===== config.mk =====
export PLATFORM = ihp-sg13g2
export DESIGN_NAME = ltpi_rx_frame_aligner
export DESIGN_NICKNAME = d
export VERILOG_FILES = /design/src/rtl/ltpi_rx_frame_aligner.sv
export SDC_FILE = /design/constraint.sdc
export NUM_CORES = 1
export LEC_CHECK = 0
export BUFFER_PORTS_ARGS = -buffer_cell sg13g2_buf_4
export CAP_MARGIN = 20
export CORE_MARGIN = 35
export CORE_UTILIZATION = 30
export DETAILED_ROUTE_END_ITERATION = 8
export MAX_ROUTING_LAYER = Metal4
export PLACE_DENSITY = 0.6
export REMOVE_ABC_BUFFERS = 1
export SLEW_MARGIN = 20
export SYNTH_ARGS = -nofsm -noshare
export SYNTH_HDL_FRONTEND = slang
export SYNTH_SLANG_ARGS = --single-unit

===== constraint.sdc =====
create_clock -name clk -period 1.25 [get_ports clk]
set_input_delay 0.125 -clock clk [delete_from_list [all_inputs] [get_ports clk]]
set_output_delay 0.125 -clock clk [all_outputs]
set_load 0.05 [all_outputs]

===== src/rtl/ltpi_rx_frame_aligner.sv =====
// ---------------------------------------------------------------------------
// ltpi_rx_frame_aligner
//
// Receive-side frame aligner between the LTPI PHY decoder and the link /
// training layer. It hunts for the K28.5 comma, collects FRAME_LEN-symbol
// frames, checks the CRC-8 (poly 0x07, init 0, MSB-first, over the payload
// bytes only) and tracks frame lock from runs of good and bad frames.
//
// Handshake: sym_valid is a pure strobe. A symbol is consumed on every
// rising edge where sym_valid=1 and there is no backpressure. frm_valid is a
// one-cycle pulse with no ready; frm_data/frm_crc_ok hold until the next pulse.
//
// Ports
//   clk, reset_n               clock, synchronous active-low reset
//   sym_valid/sym_data/sym_k/  decoded symbol stream from the PHY RX
//   sym_dec_err
//   frm_valid/frm_data/        completed frame (byte 0 in bits [7:0])
//   frm_crc_ok
//   aligned                    frame lock status
//   clr_cnt                    clears both error counters
//   crc_err_cnt, dec_err_cnt   saturating bad-frame / decode-error counters
//
// Build option: define LTPI_RX_FRAME_CNT_EN to implement the two error
// counters. Without it both counter outputs read 0 and clr_cnt is ignored.
// ---------------------------------------------------------------------------
module ltpi_rx_frame_aligner #(
    parameter int FRAME_LEN  = 16,
    parameter int LOCK_CNT   = 7,
    parameter int UNLOCK_CNT = 3
) (
    input  logic                   clk,
    input  logic                   reset_n,
    input  logic                   sym_valid,
    input  logic [7:0]             sym_data,
    input  logic                   sym_k,
    input  logic                   sym_dec_err,
    output logic                   frm_valid,
    output logic [FRAME_LEN*8-1:0] frm_data,
    output logic                   frm_crc_ok,
    output logic                   aligned,
    input  logic                   clr_cnt,
    output logic [15:0]            crc_err_cnt,
    output logic [15:0]            dec_err_cnt
);

    localparam int DW     = FRAME_LEN * 8;
    localparam int IDX_W  = $clog2(FRAME_LEN);
    localparam int GOOD_W = $clog2(LOCK_CNT + 1);
    localparam int BAD_W  = $clog2(UNLOCK_CNT + 1);

    localparam logic [IDX_W-1:0]  LAST_IDX = IDX_W'(FRAME_LEN - 1);
    localparam logic [GOOD_W-1:0] GOOD_MAX = GOOD_W'(LOCK_CNT);
    localparam logic [BAD_W-1:0]  BAD_MAX  = BAD_W'(UNLOCK_CNT);
    localparam logic [7:0]        COMMA    = 8'hBC;

    typedef enum logic [1:0] {
        ST_HUNT    = 2'd0,
        ST_COLLECT = 2'd1,
        ST_NEXT    = 2'd2
    } state_e;

    // One CRC-8 byte update, poly 0x07, MSB first.
    function automatic logic [7:0] crc8_step(input logic [7:0] crc, input logic [7:0] din);
        logic [7:0] c;
        c = crc ^ din;
        for (int i = 0; i < 8; i++) begin
            c = c[7] ? ((c << 1) ^ 8'h07) : (c << 1);
        end
        return c;
    endfunction

    state_e              state_q, state_d;
    logic [IDX_W-1:0]    idx_q, idx_d;
    logic [7:0]          crc_q, crc_d;
    logic                fbad_q, fbad_d;
    logic [DW-1:0]       buf_q, buf_d;
    logic                frm_valid_q, frm_valid_d;
    logic                frm_crc_ok_q, frm_crc_ok_d;
    logic [DW-1:0]       frm_data_q, frm_data_d;
    logic                aligned_q, aligned_d;
    logic [GOOD_W-1:0]   good_run_q, good_run_d;
    logic [BAD_W-1:0]    bad_run_q, bad_run_d;

    logic                is_comma;
    logic                fbad_cur;
    logic                frame_ok;
    logic                good_evt;
    logic                bad_evt;

    always_comb begin
        state_d      = state_q;
        idx_d        = idx_q;
        crc_d        = crc_q;
        fbad_d       = fbad_q;
        buf_d        = buf_q;
        frm_valid_d  = 1'b0;
        frm_crc_ok_d = frm_crc_ok_q;
        frm_data_d   = frm_data_q;
        aligned_d    = aligned_q;
        good_run_d   = good_run_q;
        bad_run_d    = bad_run_q;
        good_evt     = 1'b0;
        bad_evt      = 1'b0;
        frame_ok     = 1'b0;
        fbad_cur     = fbad_q | sym_k | sym_dec_err;
        is_comma     = sym_k && (sym_data == COMMA);

        if (sym_valid) begin
            // A comma always (re)starts collection. Inside COLLECT it also
            // aborts the partial frame, which counts as a bad event.
            if (is_comma) begin
                if (state_q == ST_COLLECT) begin
                    bad_evt = 1'b1;
                end
                state_d    = ST_COLLECT;
                idx_d      = IDX_W'(1);
                crc_d      = 8'h00;
                fbad_d     = sym_dec_err;
                buf_d[7:0] = COMMA;
            end else begin
                case (state_q)
                    ST_COLLECT: begin
                        buf_d[{idx_q, 3'b000} +: 8] = sym_data;
                        if (idx_q == LAST_IDX) begin
                            frame_ok     = !fbad_cur && (crc_q == sym_data);
                            frm_valid_d  = 1'b1;
                            frm_crc_ok_d = frame_ok;
                            frm_data_d   = buf_d;
                            good_evt     = frame_ok;
                            bad_evt      = !frame_ok;
                            // Unlocked: a bad frame sends us hunting again.
                            // Locked: stay on the grid and expect the comma.
                            state_d      = (frame_ok || aligned_q) ? ST_NEXT : ST_HUNT;
                        end else begin
                            crc_d  = crc8_step(crc_q, sym_data);
                            idx_d  = idx_q + 1'b1;
                            fbad_d = fbad_cur;
                        end
                    end
                    ST_NEXT: begin
                        // Missing comma on the grid.
                        bad_evt = 1'b1;
                        state_d = ST_HUNT;
                    end
                    default: begin
                        state_d = ST_HUNT;
                    end
                endcase
            end
        end

        if (good_evt) begin
            bad_run_d = '0;
            if (good_run_q != GOOD_MAX) begin
                good_run_d = good_run_q + 1'b1;
            end
            if (good_run_d == GOOD_MAX) begin
                aligned_d = 1'b1;
            end
        end else if (bad_evt) begin
            good_run_d = '0;
            if (bad_run_q != BAD_MAX) begin
                bad_run_d = bad_run_q + 1'b1;
            end
            if (bad_run_d == BAD_MAX) begin
                aligned_d = 1'b0;
            end
        end
    end

    always_ff @(posedge clk) begin
        if (!reset_n) begin
            state_q      <= ST_HUNT;
            idx_q        <= '0;
            crc_q        <= 8'h00;
            fbad_q       <= 1'b0;
            buf_q        <= '0;
            frm_valid_q  <= 1'b0;
            frm_crc_ok_q <= 1'b0;
            frm_data_q   <= '0;
            aligned_q    <= 1'b0;
            good_run_q   <= '0;
            bad_run_q    <= '0;
        end else begin
            state_q      <= state_d;
            idx_q        <= idx_d;
            crc_q        <= crc_d;
            fbad_q       <= fbad_d;
            buf_q        <= buf_d;
            frm_valid_q  <= frm_valid_d;
            frm_crc_ok_q <= frm_crc_ok_d;
            frm_data_q   <= frm_data_d;
            aligned_q    <= aligned_d;
            good_run_q   <= good_run_d;
            bad_run_q    <= bad_run_d;
        end
    end

    assign frm_valid  = frm_valid_q;
    assign frm_crc_ok = frm_crc_ok_q;
    assign frm_data   = frm_data_q;
    assign aligned    = aligned_q;

`ifdef LTPI_RX_FRAME_CNT_EN
    logic [15:0] crc_err_cnt_q, crc_err_cnt_d;
    logic [15:0] dec_err_cnt_q, dec_err_cnt_d;

    // Clear has priority over a same-cycle increment.
    always_comb begin
        crc_err_cnt_d = crc_err_cnt_q;
        dec_err_cnt_d = dec_err_cnt_q;
        if (clr_cnt) begin
            crc_err_cnt_d = 16'h0000;
            dec_err_cnt_d = 16'h0000;
        end else begin
            if (bad_evt && (crc_err_cnt_q != 16'hFFFF)) begin
                crc_err_cnt_d = crc_err_cnt_q + 16'd1;
            end
            if (sym_valid && sym_dec_err && (dec_err_cnt_q != 16'hFFFF)) begin
                dec_err_cnt_d = dec_err_cnt_q + 16'd1;
            end
        end
    end

    always_ff @(posedge clk) begin
        if (!reset_n) begin
            crc_err_cnt_q <= 16'h0000;
            dec_err_cnt_q <= 16'h0000;
        end else begin
            crc_err_cnt_q <= crc_err_cnt_d;
            dec_err_cnt_q <= dec_err_cnt_d;
        end
    end

    assign crc_err_cnt = crc_err_cnt_q;
    assign dec_err_cnt = dec_err_cnt_q;
`else
    logic unused_clr_cnt;
    assign unused_clr_cnt = clr_cnt;
    assign crc_err_cnt    = 16'h0000;
    assign dec_err_cnt    = 16'h0000;
`endif

endmodule


==> results of run 1 <==
[cells by family (layout without fill, tap and decap cells)]
logic type	count (synthesis)	count (layout)
flip-flops	271	271
XOR/XNOR	22	22
AO/OA/AOI/OAI	176	176
buffers and inverters	188	576
AND/OR/NAND/NOR	724	724
other	2	303
multiplexers	127	127
[metrics by stage]
stage | utilization, % | TNS [ns] | worst slack (ns)
after floorplan | - | -630.55 | -3.656
after global placement | 37.81 | -22.90 | -0.2751
after CTS | 40.77 | -0.07130 | -0.03191
after global routing | 43.66 | -6.000 | -0.1114
final | 43.66 | -0.2396 | -0.05499
after detailed placement | 37.83 | -33.46 | -0.2475
[critical path: stages, from the launching register on]
cell and delay [ns]:
dfrbpq_2 0.20, nand4_1 0.13, buf_4 0.11, buf_2 0.08, or4_1 0.21, nor4_2 0.13
buf_2 0.14, nand4_1 0.13, nand3b_1 0.06
[cell type report]
type | instances | area [µm²] | share of cell area [%]
Timing Repair Buffer | 513 | 7591 | 20.81
Clock buffer | 49 | 2223 | 6.092
Inverter | 13 | 70.76 | 0.1940
Sequential cell | 271 | 13290 | 36.42
Multi-Input combinational cell | 1049 | 11110 | 30.45
Clock inverter | 1 | 5.443 | 0.01492
Tie cell | 303 | 2199 | 6.028
[report_power, final]
part	total, mW	switching (mW)	internal (mW)
logic	0.530	0.396	0.134
registers	11.8	0.000245	11.8
clock network	8.53	2.82	5.70
[final timing paths]
| check | endpoint | slack (ns) | depth (start not counted) |
|---|---|---|---|
| setup / recovery | aligned | -0.05 | 8 |
| hold / removal | good_run_q[1] | 0.06 | 2 |
| setup reg to reg | aligned | -0.05 | 8 |
| hold reg to reg | buf_q[4] | 0.29 | 2 |
[registers in the layout, indices dropped and copies added (netlist names)]
name and count:
frm_data 128, buf_q 120, crc_q 8, idx_q 4, good_run_q 3, bad_run_q 2, state_q 2, aligned 1
fbad_q 1, frm_crc_ok 1, frm_valid 1
[metal layers]
metal   track usage [%]  part of all wire (%)
Metal2            11.63                    47
Metal5                -                     0
Metal4          0.08274                   1.3
Metal3            11.15                    52
[cells in the mapped netlist]
master	count	area [µm²]
inv_1	13	70.76
a21o_1	1	12.70
nand3_1	12	108.9
nand3b_1	11	139.7
and4_1	4	58.06
dfrbpq_1	271	13280
nor4_1	1	10.89
nor4_2	6	130.6
buf_2	69	626.0
buf_8	8	188.7
nor3_1	123	1116
o21ai_1	28	254.0
a21oi_1	142	1288
nand2b_2	2	29.03
nand4_1	6	65.32
a221oi_1	4	58.06
buf_1	77	558.8
tiehi	1	7.258
nand2b_1	108	979.8
buf_16	1	45.36
and3_1	9	114.3
xnor2_1	16	232.2
or2_1	1	9.072
or3_1	1	12.70
buf_4	20	290.3
nand2_1	150	1089
nor2_1	253	1836
or4_1	2	29.03
nor3_2	5	81.65
tielo	1	7.258
mux2_1	127	2304
xor2_1	6	87.09
and2_1	14	127.0
a21oi_2	1	14.52
nor2b_1	16	145.2
[timing repair]
item / in CTS / in global routing
setup buffers: 10 / 50
endpoints found under the setup margin: 186 / 243
endpoints found under the hold margin: 0 / 0
pin swaps: 6 / 49
gates resized for setup: 30 / 304
[layout by cell type (no fill, tap or decap), drive strengths merged, types with 7 or more instances in the layout]
cell / Yosys / routed
inv: 13 / 14
dfrbpq: 271 / 271
nand3: 12 / 12
and3: 9 / 9
buf: 175 / 562
nand2: 150 / 150
nand2b: 110 / 110
nor2: 253 / 253
nor2b: 16 / 16
nand3b: 11 / 11
and2: 14 / 14
nor4: 7 / 7
mux2: 127 / 127
tiehi: 1 / 271
a21oi: 143 / 143
tielo: 1 / 32
o21ai: 28 / 28
nor3: 128 / 128
xnor2: 16 / 16
==> flow_metrics.env, run 1 <==
export IMPL_violations="negative setup slack"
export IMPL_fanout_violations=0
export IMPL_synth_area_mux_share_pct=9.071
export IMPL_clk_latency_ns=0.27
export IMPL_drive_above_1_share_pct=27.10
export IMPL_synth_cell_types=35
export IMPL_layout_nets=2208
export IMPL_timing_final_ws_setup_ns=-0.05499
export IMPL_clock_path_buffers=3
export IMPL_cts_sinks=271
export IMPL_core_area_mm2=0.08356
export IMPL_slew_headroom_pct=90.92
export IMPL_taps=0
export IMPL_io_buffers=143
export IMPL_detail_route_antenna_nets=0
export IMPL_synth_xor_area_share_pct=1.257
export IMPL_worstHoldPathType="in -> reg"
export IMPL_hold_viol=0
export IMPL_worst_pin_slew_ns=0.2277
export IMPL_fin_skew_ns=0.009537
export IMPL_placed_cells=2091
export IMPL_seq_area_frac_synth_pct=52.26
export IMPL_fp_dieH_um=361.0
export IMPL_fmax_ghz=0.7663
export IMPL_rows=76
export IMPL_avgSynthCellArea_um2=16.82
export IMPL_grt_max_degree=9
export IMPL_regToRegStartpoint="idx_q[0]"
export IMPL_drtIter0Drc=404
export IMPL_initial_core_util_pct=30.40
export IMPL_die_w_um=361.0
export IMPL_holdBufCountCts=0
export IMPL_synth_area_mm2=0.02540
export IMPL_path_clk_slew_ns=0.02
export IMPL_worstSetupEndpointType="flip-flop"
export IMPL_setup_worst_path_start="idx_q[0]"
export IMPL_grt_pass1_wl_um=88220
export IMPL_wl_metal2_um=28060
export IMPL_via_per_inst=5.312
export IMPL_wl_metal4_um=788
export IMPL_synth_compound_area_share_pct=6.407
export IMPL_crit_fanout=5
export IMPL_gp_congestion=0.6549
export IMPL_power_density_mw_per_mm2=570.3
export IMPL_period_minus_slack_ns=1.305
export IMPL_synth_comb_area_leader="simple AND/OR/NAND/NOR gates"
export IMPL_synthSimpleGateAreaFrac_pct=23.94
export IMPL_arrival_ns=1.45
export IMPL_fill_cells=4950
export IMPL_grt_pass1_vias=12609
export IMPL_vias=11680
export IMPL_hpwl_um=46010
export IMPL_cts_root_buf="buf_16"
export IMPL_path_class="reg -> reg"
export IMPL_wl_um=60310
export IMPL_antenna_found_initial=0
export IMPL_cp_start_kind="flip-flop"
export IMPL_areaGrowthSynthToFinish_pct=43.61
export IMPL_finalPower_mw=20.81
export IMPL_synth_seq_cells=271
export IMPL_cts_made_buffers=43
export IMPL_diodes=0
export IMPL_post_dp_cell_area_mm2=0.03161
export IMPL_rsz0062_at_grt="true"
export IMPL_fin_crit_sh_pct=104.4
export IMPL_ir_drop_v=0.01421
export IMPL_pin_count=177
export IMPL_required_ns=1.39
export IMPL_dr_wl_metal3_um=31460
export IMPL_drt_pass1_iter_count=4
export IMPL_cts_max_level=3
export IMPL_route_detailed_drc=0
export IMPL_dieArea_mm2=0.1303
export IMPL_final_cells=2199
export IMPL_drv_cap=0
export IMPL_grt_usage_pct=7.892
export IMPL_routedWlPerCell_um=27.42
export IMPL_whs_ns=0.06069
export IMPL_synth_cells=1510
export IMPL_yosys_warnings=1
export IMPL_final_cell_area_mm2=0.03648
export IMPL_status="finished, violations left"
export IMPL_power_leakage_nw=3229
export IMPL_final_max_slew_viol_count=0
export IMPL_setup_viol=15
export IMPL_worstHoldStart="reset_n"
export IMPL_overflow=0
export IMPL_cts_tree="done"
Power figures use the tool's default switching activity.
==> run 2, diff against run 1 <==
- CORE_MARGIN: 35 -> not set
- PLACE_DENSITY: 0.6 -> 0.58
- clock period: 1.25 -> 1.51 ns (I/O delays scaled with it)
==> run 2 against run 1 <==
  * Fmax decreased by 7.9%
  * Sequential power decreased by 18%
  * Worst setup slack improved by 0.15 ns
  * Global-route usage increased by 1.2 points
  * Register-to-register slack improved by 0.15 ns
  * Combinational power decreased by 25%
  * The run now ends clean
  * Critical path depth decreased by 2
  * Die area decreased by 18%
  * Highest routed layer unchanged
  * Non-clock buffer count decreased by 123
  * First-iteration DRC count increased by 11%
  * Cell area decreased by 10%
  * Sequential cell count unchanged
==> flow_metrics.env, run 2 (synthesis results as in run 1) <==
export IMPL_slew_headroom_pct=86.18
export IMPL_drv_cap=0
export IMPL_vias=11080
export IMPL_crit_fanout=8
export IMPL_core_area_mm2=0.08343
export IMPL_fin_util_pct=39.25
export IMPL_cts_made_buffers=43
export IMPL_gp_congestion=0.6124
export IMPL_crit_end="good_run_q[1]"
export IMPL_period_minus_slack_ns=1.418
export IMPL_route_detailed_drc=0
export IMPL_crit_cells=6
export IMPL_final_cells=2076
export IMPL_setup_worst_path_start="idx_q[1]"
export IMPL_detail_route_antenna_nets=0
export IMPL_r2r_setup_slack_ns=0.09
export IMPL_fmax_ghz=0.7054
export IMPL_antenna_found_initial=0
export IMPL_path_delay_family="simple AND/OR/NAND/NOR gates"
export IMPL_cts_max_level=3
export IMPL_rr_worst_depth=6
export IMPL_worst_pin_slew_ns=0.3465
export IMPL_regToRegStartpoint="idx_q[1]"
export IMPL_largest_register_ffs=128
export IMPL_arrival_ns=1.58
export IMPL_taps=0
export IMPL_drt_pass1_iter_count=5
export IMPL_fin_skew_ns=0.009556
export IMPL_crit_path_cell_trace="nand4_1, buf_1, or4_1, nor4_2, nand3b_1, and4_1"
export IMPL_fanout_violations=0
export IMPL_wl_metal4_um=588
export IMPL_final_max_slew_viol_count=0
export IMPL_grt_pass1_wl_um=82140
export IMPL_grt_max_degree=9
export IMPL_hold_viol=0
export IMPL_dr_wl_metal3_um=25060
export IMPL_required_ns=1.67
export IMPL_io_buffers=143
export IMPL_crit_buf_inv=1
export IMPL_cts_tree="done"
export IMPL_rsz0062_at_grt="false"
export IMPL_fill_cells=5211
export IMPL_drive_above_1_share_pct=14.98
export IMPL_power_leakage_nw=3348
export IMPL_ir_drop_v=0.01365
export IMPL_grt_pass1_vias=11779
export IMPL_mostFrequentLayoutCells="dfrbpq_1, tiehi, nor2_1, buf_4, buf_1"
export IMPL_final_cell_area_mm2=0.03274
export IMPL_max_stage_delay_ns=0.26
export IMPL_wl_um=54100
export IMPL_placed_cells=2019
export IMPL_overflow=0
export IMPL_fp_dieH_um=326.0
export IMPL_cts_sinks=271
export IMPL_worstHoldPathType="in -> reg"
export IMPL_pin_count=177
export IMPL_setup_viol=0
export IMPL_cts_root_buf="buf_16"
export IMPL_areaGrowthSynthToFinish_pct=28.88
export IMPL_wl_metal2_um=28450
export IMPL_power_density_mw_per_mm2=523.9
export IMPL_die_w_um=326.0
export IMPL_slowest_stage="dfrbpq_1"
export IMPL_timing_final_ws_setup_ns=0.09240
export IMPL_layout_nets=2085
export IMPL_worstSetupEndpointType="flip-flop"
export IMPL_routedWlPerCell_um=26.06
export IMPL_drtIter0Drc=450
export IMPL_post_dp_cell_area_mm2=0.03036
export IMPL_place_ws_ns=-0.03583
export IMPL_clock_path_buffers=3
export IMPL_holdBufCountCts=0
export IMPL_rows=76
export IMPL_path_clk_slew_ns=0.03
export IMPL_hpwl_um=41510
export IMPL_cp_start_kind="flip-flop"
export IMPL_status="completed"
export IMPL_via_per_inst=5.337
export IMPL_path_class="reg -> reg"
export IMPL_setup_tns_ns=0
export IMPL_grt_usage_pct=9.125
export IMPL_dieArea_mm2=0.1063
export IMPL_finalPower_mw=17.15
export IMPL_rr_endpoint="good_run_q[1]"
export IMPL_fin_crit_sh_pct=93.88
export IMPL_initial_core_util_pct=30.45
export IMPL_whs_ns=0.05166
export IMPL_clk_latency_ns=0.27
export IMPL_diodes=0
run 2: per-layer routing:
metal	global-route usage (%)	up-vias	share of wire, %
Metal4	0.02000	0	1.1
Metal3	11.09	112	46
Metal1	-	6009	-
Metal2	15.74	4959	53
Metal5	-	-	0
run 2: worst min path at each step:
stage / from / cells past startpoint / end
after floorplan: reset_n / 1 / buf_q[56]
after global placement: fbad_q / 2 / fbad_q
after detailed placement: buf_q[5] / 2 / buf_q[5]
after CTS: reset_n / 2 / buf_q[56]
after global routing: reset_n / 2 / buf_q[56]
final: reset_n / 2 / buf_q[56]
run 2: area by class of cell:
| class | count | area, µm² | share of cell area [%] |
|---|---|---|---|
| flip-flops and latches | 271 | 13280 | 40.55 |
| multi-input cells | 1049 | 10380 | 31.69 |
| repair buffers | 390 | 4590 | 14.02 |
| clock buffers | 49 | 2223 | 6.789 |
| tie cells | 303 | 2199 | 6.717 |
| inverters | 13 | 70.76 | 0.2161 |
| clock inverters | 1 | 5.443 | 0.01663 |
run 2: repair_timing:
| action | 4_1_cts | 5_1_grt |
|---|---|---|
| pin swaps | 0 | 4 |
| setup endpoints to repair | 17 | 94 |
| setup buffers | 0 | 7 |
| resized for setup | 2 | 18 |
run 2: worst register-to-register path, stage delays in order, from the launching register on:
cell      delay (ns)
dfrbpq_1        0.26
nand4_1         0.23
buf_1           0.13
or4_1           0.21
nor4_2          0.21
nand3b_1        0.14
and4_1          0.12
run 2: report_power, final:
group | switching, mW | total, mW | internal (mW)
Clock | 2.31 | 7.03 | 4.72
Combinational | 0.309 | 0.398 | 0.0889
Sequential | 0.000206 | 9.73 | 9.73
==> run 3, diff against run 2 <==
- HOLD_SLACK_MARGIN: not set -> 0.03
- RECOVER_POWER: not set -> 100
==> run 3 against run 2 <==
  * Utilization down 1.3 points
  * Worst setup slack worse by 0.0072 ns
  * Non-clock buffer count is 1 higher
  * Sequential share of layout area up 1.4 points
  * Fmax fell by 0.50%
  * Register-to-register slack hardly changed
==> flow_metrics.env, run 3 (synthesis results as in run 1) <==
export IMPL_fin_skew_ns=0.007815
export IMPL_setup_viol=0
export IMPL_mostFrequentLayoutCells="buf_1, dfrbpq_1, tiehi, nor2_1, nand2_1"
export IMPL_fp_dieH_um=326.0
export IMPL_crit_buf_inv=3
export IMPL_dieArea_mm2=0.1063
export IMPL_antenna_found_initial=0
export IMPL_worst_pin_slew_ns=0.3727
export IMPL_layout_nets=2086
export IMPL_final_cell_area_mm2=0.03164
export IMPL_cts_sinks=271
export IMPL_status="completed"
export IMPL_grt_pass1_vias=11785
export IMPL_internal_power_mw=14.54
export IMPL_switching_share_pct=15.35
export IMPL_final_max_slew_viol_count=0
export IMPL_wl_um=54090
export IMPL_diodes=0
export IMPL_slew_headroom_pct=85.14
export IMPL_placed_cells=2019
export IMPL_cts_root_buf="buf_16"
export IMPL_wl_metal2_um=28550
export IMPL_grt_max_degree=9
export IMPL_final_cells=2077
export IMPL_drv_cap=0
export IMPL_fanout_violations=0
export IMPL_clk_latency_ns=0.27
export IMPL_path_clk_slew_ns=0.03
export IMPL_max_stage_delay_ns=0.27
export IMPL_drive_above_1_share_pct=7.848
export IMPL_cts_tree="done"
export IMPL_crit_path_cell_trace="and4_1, nand3_1, buf_8, buf_1, buf_2, nor2_1, nor3_1"
export IMPL_worstSetupEndpointType="flip-flop"
export IMPL_die_w_um=326.0
export IMPL_setup_tns_ns=0
export IMPL_grt_pass1_wl_um=82140
export IMPL_gp_congestion=0.6124
export IMPL_largest_register_ffs=128
export IMPL_clock_path_buffers=3
export IMPL_power_leakage_nw=3372
export IMPL_clockPowerShare_pct=41.0
export IMPL_cts_max_level=3
export IMPL_period_minus_slack_ns=1.425
export IMPL_hold_viol=0
export IMPL_taps=0
export IMPL_hpwl_um=41510
export IMPL_worstHoldPathType="in -> reg"
export IMPL_overflow=0
export IMPL_power_density_mw_per_mm2=542.9
export IMPL_whs_ns=0.09964
export IMPL_wl_metal4_um=489
export IMPL_fmax_ghz=0.7019
export IMPL_ir_drop_v=0.01362
export IMPL_required_ns=1.66
export IMPL_initial_core_util_pct=30.45
export IMPL_vias=11104
export IMPL_post_dp_cell_area_mm2=0.03036
export IMPL_pin_count=177
export IMPL_drt_pass1_iter_count=5
export IMPL_detail_route_antenna_nets=0
export IMPL_p_comb_share_pct=2.3
export IMPL_slowest_stage="dfrbpq_1"
export IMPL_grt_usage_pct=9.122
export IMPL_final_common_cell="buf_1"
export IMPL_drtIter0Drc=436
export IMPL_seqPwrFrac_pct=56.6
export IMPL_path_delay_family="simple AND/OR/NAND/NOR gates"
export IMPL_rows=76
export IMPL_routedWlPerCell_um=26.04
export IMPL_path_class="reg -> reg"
export IMPL_dr_wl_metal3_um=25050
export IMPL_crit_fanout=8
export IMPL_core_area_mm2=0.08343
export IMPL_cts_made_buffers=43
export IMPL_top_layer_used="Metal4"
export IMPL_arrival_ns=1.58
export IMPL_io_buffers=143
export IMPL_via_per_inst=5.346
export IMPL_route_detailed_drc=0
export IMPL_p_switching_mw=2.636
export IMPL_cp_start_kind="flip-flop"
export IMPL_areaGrowthSynthToFinish_pct=24.54
export IMPL_fin_crit_sh_pct=94.35
[run 3: cell count changes in the layout (fill, tap and decap cells not counted), moves of 2 or more]
cell,previous run,this run
buf_1,153,297
buf_4,163,23
buf_8,23,21
nor3_1,120,122
nor3_2,8,6
[run 3: layout make-up]
type / count / area, µm²
Tie cell: 303 / 2199
Inverter: 13 / 70.76
Clock inverter: 1 / 5.443
Clock buffer: 49 / 2223
Multi-Input combinational cell: 1049 / 10350
Fill cell: 5334 / 51790
Timing Repair Buffer: 391 / 3518
Sequential cell: 271 / 13280
[run 3: power groups by stage]
stage / clock network (mW) / logic (mW) / registers, mW
floorplan: 0 / 0.241 / 9.81
global placement: 0 / 0.378 / 9.81
detailed placement: 0 / 0.381 / 9.81
CTS: 7.14 / 0.385 / 9.72
global route: 7.44 / 0.442 / 9.72
finish: 7.05 / 0.398 / 9.73
[run 3: worst reg2reg max path, stage delays in order (launching register included)]
cell	delay [ns]
dfrbpq_1	0.27
and4_1	0.21
nand3_1	0.17
buf_8	0.14
buf_1	0.17
buf_2	0.17
nor2_1	0.12
nor3_1	0.06
[run 3: path summary, 6_finish.rpt]
path,startpoint,endpoint,slack (ns),cells after the start
min,sym_data[5],buf_q[37],0.1,3
max reg2reg,idx_q[2],frm_data[33],0.09,7
min reg2reg,buf_q[5],buf_q[5],0.29,2
max,idx_q[2],frm_data[33],0.09,7
[run 3: what timing repair did]
item | CTS | global route
hold endpoints to repair | 1 | 0
pin swaps | 0 | 4
setup endpoints to repair | 17 | 94
setup buffers | 0 | 7
resized for setup | 2 | 18
gates cloned | 0 | 0
hold buffers | 1 | 0
[run 3: metal layers]
layer,GRT usage [%],vias up
Metal5,-,-
Metal4,0.02000,0
Metal3,11.10,108
Metal2,15.73,4989
Metal1,-,6007
[run 3: per-stage QoR]
stage	worst slack (ns)	util [%]	power, mW
final	0.08524	37.92	17.17
after global routing	-0.007915	37.92	17.60
after CTS	0.02419	39.10	17.25
after detailed placement	-0.03583	36.39	10.19
after global placement	-0.01636	36.39	10.18
after floorplan	-3.396	-	10.05
